### config.mk
export PLATFORM = asap7
export DESIGN_NAME = msg_ram_writer
export DESIGN_NICKNAME = d
export VERILOG_FILES = /design/src/rtl/msg_ram_pkg.sv /design/src/rtl/msg_ram_writer.sv
export SDC_FILE = /design/constraint.sdc
export NUM_CORES = 1
export LEC_CHECK = 0
export BUFFER_PORTS_ARGS = -buffer_cell BUFx2_ASAP7_75t_R
export CAP_MARGIN = 20
export CORE_ASPECT_RATIO = 0.8
export CORE_UTILIZATION = 46
export CORNER = BC
export DETAILED_ROUTE_END_ITERATION = 8
export GPL_TIMING_DRIVEN = 0
export PLACE_DENSITY_LB_ADDON = 0.2
export SYNTH_ARGS = -nofsm -noshare
export SYNTH_HDL_FRONTEND = slang
export SYNTH_SLANG_ARGS = --single-unit
### constraint.sdc
# times in ps, capacitances in fF
create_clock -name clk -period 170 [get_ports clk]
set_clock_uncertainty 5 [all_clocks]
set_input_delay 51 -clock clk [delete_from_list [all_inputs] [get_ports clk]]
set_output_delay 51 -clock clk [all_outputs]
set_load 10 [all_outputs]
### src/rtl/msg_ram_pkg.sv
`default_nettype none
// ============================================================================
// Module   : msg_ram_pkg
// Purpose  : Shared constants and FSM encoding for the message RAM write path.
//            The same defaults size the RAM instance, so that the writer and
//            the memory always agree on width, depth and address bits.
// Contents : MSG_WIDTH_DEF, MEM_HEIGHT_DEF, ADDR_DEF, wr_state_t
// Revision : 1.0 - initial release
// ============================================================================
package msg_ram_pkg;

  localparam int MSG_WIDTH_DEF  = 16;
  localparam int MEM_HEIGHT_DEF = 32;
  localparam int ADDR_DEF       = 5;

  typedef enum logic [1:0] {
    IDLE = 2'd0,
    FILL = 2'd1,
    DONE = 2'd2
  } wr_state_t;

endpackage : msg_ram_pkg
`default_nettype wire

### src/rtl/msg_ram_writer.sv
`default_nettype none
// ============================================================================
// Module   : msg_ram_writer
// Purpose  : Write-side controller for the message RAM. Accepts messages on a
//            valid/ready stream and writes them to consecutive addresses from
//            0, one word per clock, until s_last or the RAM is full.
// Ports    : clk, rst (async, active-low)
//            start                       - begin a new frame at address 0
//            s_valid/s_data/s_last/s_ready - message stream (s_ready is comb)
//            wr_en/wr_addr/wr_data       - registered RAM write port
//            count                       - words written in current frame
//            frame_done                  - 1-cycle pulse with the last write
//            truncated                   - sticky, frame ended on full RAM
// Revision : 1.0 - initial release
// ============================================================================
module msg_ram_writer
  import msg_ram_pkg::*;
#(
  parameter int MSG_WIDTH  = MSG_WIDTH_DEF,
  parameter int MEM_HEIGHT = MEM_HEIGHT_DEF,
  parameter int ADDR       = ADDR_DEF
) (
  input  logic                 clk,
  input  logic                 rst,
  input  logic                 start,
  input  logic                 s_valid,
  input  logic [MSG_WIDTH-1:0] s_data,
  input  logic                 s_last,
  output logic                 s_ready,
  output logic                 wr_en,
  output logic [ADDR-1:0]      wr_addr,
  output logic [MSG_WIDTH-1:0] wr_data,
  output logic [ADDR:0]        count,
  output logic                 frame_done,
  output logic                 truncated
);

  localparam logic [ADDR:0] C_FULL = (ADDR+1)'(MEM_HEIGHT);
  localparam logic [ADDR:0] C_ONE  = (ADDR+1)'(1);

  wr_state_t     state;
  wr_state_t     state_nxt;
  logic          accept;
  logic [ADDR:0] count_inc;
  logic          hit_full;
  logic          frame_end;

  // The word count doubles as the write pointer: within a frame the next
  // address is always the number of words already written, and the frame
  // ends before the count can pass MEM_HEIGHT, so the pointer never wraps.
  assign accept    = s_valid && s_ready;
  assign count_inc = count + C_ONE;
  assign hit_full  = (count_inc == C_FULL);
  assign frame_end = accept && (s_last || hit_full);

  // --------------------------------------------------------------------------
  // FSM: state register
  // --------------------------------------------------------------------------
  always_ff @(posedge clk or negedge rst) begin
    if (!rst) begin
      state <= IDLE;
    end else begin
      state <= state_nxt;
    end
  end

  // --------------------------------------------------------------------------
  // FSM: next-state logic. start restarts the frame from any state.
  // --------------------------------------------------------------------------
  always_comb begin
    state_nxt = state;
    if (start) begin
      state_nxt = FILL;
    end else begin
      case (state)
        FILL:    if (frame_end) state_nxt = DONE;
        default: state_nxt = state;
      endcase
    end
  end

  // --------------------------------------------------------------------------
  // FSM: outputs. start masks ready so a coincident beat is not taken.
  // --------------------------------------------------------------------------
  always_comb begin
    s_ready = (state == FILL) && !start;
  end

  // --------------------------------------------------------------------------
  // Write port, count and status registers
  // --------------------------------------------------------------------------
  always_ff @(posedge clk or negedge rst) begin
    if (!rst) begin
      wr_en      <= 1'b0;
      wr_addr    <= '0;
      wr_data    <= '0;
      count      <= '0;
      frame_done <= 1'b0;
      truncated  <= 1'b0;
    end else begin
      wr_en      <= accept;
      frame_done <= frame_end;
      if (start) begin
        count     <= '0;
        truncated <= 1'b0;
      end else if (accept) begin
        wr_addr <= count[ADDR-1:0];
        wr_data <= s_data;
        count   <= count_inc;
        if (hit_full && !s_last) begin
          truncated <= 1'b1;
        end
      end
    end
  end

endmodule : msg_ram_writer
`default_nettype wire

======== Word level (Yosys, flattened, before mapping) ========
Cells that the tools add are included.
word-level totals
  logic and storage cells ................. 33
  register bits ........................... 32
  input port bits ......................... 21
  output and inout port bits .............. 31
cells by class
  mux-type cells .......................... 8
  add/sub/neg operators ................... 1
  reduce and logical (&&, ||, !) cells .... 14
  equality and inequality tests ........... 2
  bitwise gates (word level) .............. 1
operators with widths
  operator               count
  $mux W6                2
  $reduce_bool A2 Y1     4
  $add A6 B1 Y6 const B  1
  $eq A6 B6 Y1 const B   1
  $mux W2                3
  $reduce_and A2 Y1      3
  $logic_and A1 B1 Y1    4
  $mux W1                3
  $eq A2 B1 Y1 const B   1
  $logic_not A1 Y1       2
  $logic_or A1 B1 Y1     1
  $not A1 Y1             1

======== Depth between registers and ports, before layout ========
Gate-level depths: netlist of run 1.
  depth after elaboration ................. 7
  mapped depth ............................ 6
  depth with buffers taken out ............ 5

======== Worst setup path before layout of run 1 ========
Ideal clock, no wire load.
  kind .................................... flip-flop to flip-flop
  from .................................... register count[3]
  to ...................................... register truncated
  path slack .............................. -18.1 ps
  clock period less this slack ............ 188.1 ps
  cell stages (with the launch flop) ...... 5
  arrival time ............................ 168.3 ps
  required time ........................... 150.2 ps
  path buffers ............................ 0
  cell sequence ........................... DFFASRHQNx1 -> INVx1 -> AND5x1 -> AND3x1 -> OA21x2
on the way
  longest elaborated chain between the ends .. 5
RTL lines
  what                          RTL line               text
  start: declaration            msg_ram_writer.sv:33   output logic [ADDR:0] count,
  start signal: assignment      msg_ram_writer.sv:109  count <= count_inc;
  $add A6 B1 Y6                 msg_ram_writer.sv:52   assign count_inc = count + C_ONE;
  $eq A6 B6 Y1                  msg_ram_writer.sv:53   assign hit_full = (count_inc == C_FULL);
  $logic_and A1 B1 Y1           msg_ram_writer.sv:110  if (hit_full && !s_last) begin
  $reduce_bool A2 Y1 (no line)  -
  $reduce_and A2 Y1 (no line)   -
  end signal: assignment        msg_ram_writer.sv:99   truncated <= 1'b0;
  end signal: assignment        msg_ram_writer.sv:105  truncated <= 1'b0;
  end signal: assignment        msg_ram_writer.sv:111  truncated <= 1'b1;
  end: declaration              msg_ram_writer.sv:35   output logic truncated
Every way passes these cells.
A chain may end at the register's enable or synchronous reset.

======== Worst setup path after layout of run 1 ========
  from .................................... input start
  to ...................................... output s_ready
on the way
  longest elaborated chain between the ends .. 2
RTL lines
  what                 RTL line              text
  start: declaration   msg_ram_writer.sv:25  input logic start,
  $logic_not A1 Y1     msg_ram_writer.sv:86  s_ready = (state == FILL) && !start;
  $logic_and A1 B1 Y1  msg_ram_writer.sv:86
  end: declaration     msg_ram_writer.sv:29  output logic s_ready,
Every way passes these cells.

==> results of run 1 <==
## through the flow
stage | instances | setup slack, ps | utilization (%) | hold WS [ps] | instance area [µm²]
after global placement | 269 | -25.0 | 64.2 | 34.4 | 27.1
after global routing | 296 | -26.1 | 75.2 | 15.8 | 31.8
after CTS | 289 | -21.1 | 70.5 | 17.5 | 29.8
final | 296 | -21.6 | 75.2 | 17.6 | 31.8
after detailed placement | 269 | -23.9 | 64.2 | 34.5 | 27.1
after floorplan | 176 | -2.13 | - | 29.1 | 22.2
## timing repair
item,in CTS,in global routing
pin swaps,4,4
resized for setup,44,43
gates cloned,1,1
setup endpoints to repair,39,32
setup buffers,12,6
hold buffers,0,0
## power breakdown
part           total, mW  leakage [nW]  internal (mW)  switching [mW]
combinational      0.346          13.9          0.133           0.213
sequential         0.273          3.57          0.260          0.0127
clock              0.175         0.489         0.0865          0.0889
total              0.794          17.9          0.480           0.315
## per-layer routing
| layer | up-vias | track usage, % | routed length (µm) |
|---|---|---|---|
| M7 | - | 0 | 0 |
| M6 | 0 | 0 | 0 |
| M5 | 0 | 3.08 | 26 |
| M4 | 34 | 4.18 | 61 |
| M3 | 107 | 11.3 | 191 |
| M2 | 837 | 15.4 | 144 |
| M1 | 621 | - | - |
## flip-flops by register name, indices dropped and copies added, names as in the netlist
register and count:
wr_data 16, count 6, wr_addr 5, state 2
frame_done 1, truncated 1, wr_en 1
## logic make-up (layout without fill, tap and decap cells)
group / after synthesis / in the layout / share of synthesized area, %
AO/OA/AOI/OAI: 31 / 31 / 14.4
XOR/XNOR: 1 / 1 / 0.842
buffers and inverters: 43 / 121 / 10.2
flip-flops: 32 / 32 / 58.3
other: 1 / 32 / 0.210
AND/OR/NAND/NOR: 37 / 37 / 16.1
## final cells by class
cell class | instances | area, µm²
fill | 221 | 10.5
timing repair buffer | 71 | 7.17
tap | 42 | 1.22
clock buffer | 7 | 0.671
inverter | 37 | 1.74
multi-input combinational | 69 | 6.79
tie | 32 | 1.40
sequential | 32 | 12.1
buffer | 6 | 0.642
## worst max-delay path: cells and delay by family
family	cells	cell delay [ps]
buffers and inverters	3	57
AND/OR/NAND/NOR	1	24
## final timing paths
kind	from	to	slack [ps]	cells after the start
max	start	s_ready	-22	4
min	start	state[1]$_DFFE_PN0P_	18	2
max reg2reg	count[1]$_DFFE_PN0P_	count[5]$_DFFE_PN0P_	-13	6
min reg2reg	wr_data[11]$_DFFE_PN0P_	wr_data[11]$_DFFE_PN0P_	43	2
max in group asynchronous	rst	wr_data[12]$_DFFE_PN0P_	111	1
min in group asynchronous	rst	frame_done$_DFF_PN0_	19	1
## cells in the mapped netlist (all sizes together)
master     instances
AO21              17
NOR2               1
OR4                1
AND5               1
AND2              18
BUF                6
OA21               9
XNOR2              1
AND3               6
OR3                3
AOI21              2
OAI21              3
INV               37
TIEHI              1
OR2                2
DFFASRHQN         32
OR5                1
NAND2              4
==> flow_summary.toml, run 1 <==
[clocking]
cts_root_buffer = "BUFx2"
clk_latency_ps = 37
numClockSinks = 32
numCtsBuffers = 5
cts_max_level = 2
cts_tree = "built"
cts.path.max_buffers = 2
clk_pin_slew_ps = 19

[timing]
hold_viol = 0
rsz0062_at_grt = "yes"
max_freq_mhz = 5220
finalSetupViolations = 11
fin_ws_ps = -21.6
slew_violations = 0
worstMarginPinSlew_ps = 115
fin_setup_tns_ps = -77.0
slew_headroom_pct = 64.0
finalCriticalPeriod_ps = 192
post-route-period-util_pct = 113

[drt]
wl_per_cell_um = 1.43
first_iter_violations = 11
viasPerCell = 5.40
dr.pass1.iters = 2
final_antenna_net_count = 0
via_count = 1599
route.detailed.drc = 0
wirelength_um = 423

[final_layout]
synthToLayoutAreaGrowth_pct = 52.8
mostFrequentLayoutCells = "BUFx3 (33), DFFASRHQNx1 (32), TIEHIx1 (32)"
fin_nets = 275
layout_commonest_cell = "BUFx3"
drive_gt1_share_pct = 48.8
insertedDiodeCount = 0

[grt]
grt.total_usage_pct = 6.77
grt_pass1_vias = 1472
gr-total-overflow = 0
grt_pass1_wl_um = 653
grt_max_degree = 33

[power_and_ir_drop]
leakage_nw = 17.9
p_per_area_nw_per_um2 = 25000
peakVddDrop_mv = 8.49
power_mw = 0.794

[floorplanning]
die_h_um = 8.01
core.rowCount = 21
die_w_um = 9.52
core_area_um2 = 42.3
start_util_pct = 49.2
io_pins = 52
die_area_um2 = 76.3

[yosys]
synth_cells = 145
synth_area_leaders = "DFFASRHQNx1 (58%), INVx1 (7.8%), AND2x2 (7.6%)"
yosysTopAreaCellShare_pct = 58.3
synth.avg_cell_area_um2 = 0.143
synth_seq_cells = 32
syn_area_um2 = 20.8
yosysUniqueCellTypes = 20
synth_top_cell_by_area = "DFFASRHQNx1"
ys_seq_area_share_pct = 58.3
yosysWarnings = 1

[place]
dp_hpwl_um = 295
routabilityCongestion = 0.485
port_buffers = 51

[critical_path]
crit_path_max_fanout = 8
cp_cell_sequence = "BUFx2, INVx1, AND3x1, BUFx6f"
endpoint_kind = "output pin"
startpoint_type = "input pin"
critPathRequiredTime_ps = 114
crit_path_top_delay_cell = "AND3x1"
worstPathArrival_ps = 136
critPathKind = "in2out"
critical-path-max-stage-delay_ps = 24

[run_status]
run_status = "complete, but fails checks"
violations = "negative setup slack"

[run]
drv_cap = 0

[min_path]
hp-class = "in2reg"
No activity file was read; power rests on OpenSTA's default activity.
==> inputs of run 2 (changes only) <==
- CORE_UTILIZATION: 46 -> 38
==> run 2 against run 1 <==
The run still ends with negative setup slack unresolved. Global-route usage fell by 0.82 points. Hold slack got worse by 0.43 ps. Combinational power rose by 5%. Power rose by 2.7%. Sequential share of layout area fell by 1.3 points. Sequential power barely moved. Non-clock buffer count fell by 1.
==> flow_summary.toml, run 2 (synthesis results as in run 1) <==
[final_layout]
insertedDiodeCount = 0
mostFrequentLayoutCells = "BUFx6f (32), DFFASRHQNx1 (32), TIEHIx1 (32)"
largest_register_ffs = 16
regArea_um2 = 12.1
synthToLayoutAreaGrowth_pct = 58.3
fin_nets = 274
largest-register = "wr_data"
drive_gt1_share_pct = 49.4
biggestRegsByFlops = "wr_data: 16 flops, count: 6 flops, wr_addr: 5 flops"
multi_input_area_um2 = 7.20
final_cells = 301
final_core_util_pct = 61.9
nFillCells = 329

[timing]
finalSetupViolations = 13
worstMarginPinSlew_ps = 103
hold_viol = 0
rsz0062_at_grt = "yes"
slew_violations = 0
slew_headroom_pct = 67.9
max_freq_mhz = 5290
fin_ws_ps = -19.1
fin_setup_tns_ps = -102
post-route-period-util_pct = 111
finalCriticalPeriod_ps = 189

[critical_path]
crit_path_max_fanout = 2
critPathRequiredTime_ps = 114
critPathKind = "reg2out"
startpoint_type = "flip-flop"
worstPathArrival_ps = 133
endpoint_kind = "output pin"
startpoint = "state[0]$_DFFE_PN0P_"
timing.rr.start = "count[1]$_DFFE_PN0P_"

[min_path]
hp-start = "start"
hp-class = "in2reg"

[drt]
via_count = 1594
wirelength_um = 430
dr.pass1.iters = 3
route.detailed.drc = 0
final_antenna_net_count = 0
wl_per_cell_um = 1.43
viasPerCell = 5.30
first_iter_violations = 29

[run_status]
run_status = "complete, but fails checks"
violations = "negative setup slack"

[floorplanning]
core_area_um2 = 53.2
die_w_um = 10.3
die_h_um = 8.62
die_area_um2 = 88.5
start_util_pct = 39.1
core.rowCount = 24
io_pins = 52

[power_and_ir_drop]
seq_power_share_pct = 33.4
p_per_area_nw_per_um2 = 24800
clock_power_share_pct = 21.8
internal_power_mw = 0.495
p_comb_share_pct = 44.8
power_switching_mw = 0.321
leakage_nw = 19.1
peakVddDrop_mv = 4.69
p_sw_share_pct = 39.4

[clocking]
cts_tree = "built"
numCtsBuffers = 5
cts_root_buffer = "BUFx2"
cts_max_level = 2
cts.path.max_buffers = 2
hold_buffers = 0
clk_latency_ps = 36
numClockSinks = 32
clk_pin_slew_ps = 21

[grt]
grt_max_degree = 33
gr-total-overflow = 0
grt_pass1_vias = 1512
grt_pass1_wl_um = 674
grt.total_usage_pct = 5.94

[run]
drv_cap = 0

[place]
port_buffers = 51
placed_cells = 275
routabilityCongestion = 0.507
dp_hpwl_um = 293
[run 2: cell count changes in the layout (fill, tap and decap cells not counted), moves of 3 or more]
cell / delta
AND2x2: -7
AND2x4: +7
BUFx4f: +3
BUFx3: -13
BUFx6f: +9
[run 2: cell type report]
type	instances	share of cell area, %
inverter	37	5.36
multi-input combinational	69	21.9
buffer	6	2.13
tap	48	4.25
clock buffer	7	2.04
timing repair buffer	70	23.2
tie	32	4.25
sequential	32	36.9
[run 2: power groups by stage]
stage | sequential (mW) | combinational [mW] | clock [mW]
detailed placement | 0.280 | 0.283 | 0
global placement | 0.279 | 0.283 | 0
global route | 0.274 | 0.376 | 0.189
CTS | 0.272 | 0.314 | 0.180
finish | 0.273 | 0.365 | 0.178
floorplan | 0.279 | 0.216 | 0
[run 2: worst max-delay path, stage by stage, from the launching register on]
cell and delay (ps):
DFFASRHQNx1 46, INVx1 11, AND3x1 21, BUFx6f 17
[run 2: repair_timing]
item                       CTS  global route
setup buffers               14             3
resized for setup           51            67
gates cloned                 0             2
setup endpoints to repair   43            51
pin swaps                    4            11
[run 2: final timing paths]
kind                                      endpoint  slack, ps  cells past startpoint
max                                        s_ready        -19                      3
min                           state[1]$_DFFE_PN0P_         17                      2
max reg2reg                   count[4]$_DFFE_PN0P_        -15                      6
min reg2reg                 wr_addr[0]$_DFFE_PN0P_         44                      2
max in group asynchronous  wr_data[14]$_DFFE_PN0P_        115                      1
min in group asynchronous     frame_done$_DFF_PN0_         23                      1
[run 2: layer usage]
| layer | share of wire (%) | global-route usage [%] | up-vias | wire length, µm |
|---|---|---|---|---|
| M3 | 45 | 10.6 | 89 | 195 |
| M7 | 0 | 0 | - | 0 |
| M5 | 5.1 | 2.46 | 0 | 22 |
| M6 | 0 | 0 | 0 | 0 |
| M2 | 41 | 13.1 | 855 | 176 |
| M1 | - | - | 619 | - |
| M4 | 8.1 | 3.20 | 31 | 35 |
[run 2: per-stage QoR]
step                hold slack, ps  cell area [µm²]  worst slack [ps]  total power [mW]
finish                        17.1             32.9             -19.1             0.816
global route                  15.7             32.9             -23.6             0.840
CTS                           17.1             30.4             -19.0             0.766
detailed placement            34.4             27.3             -25.2             0.563
global placement              34.3             27.3             -25.2             0.562
floorplan                     29.1             22.2             -2.13             0.495
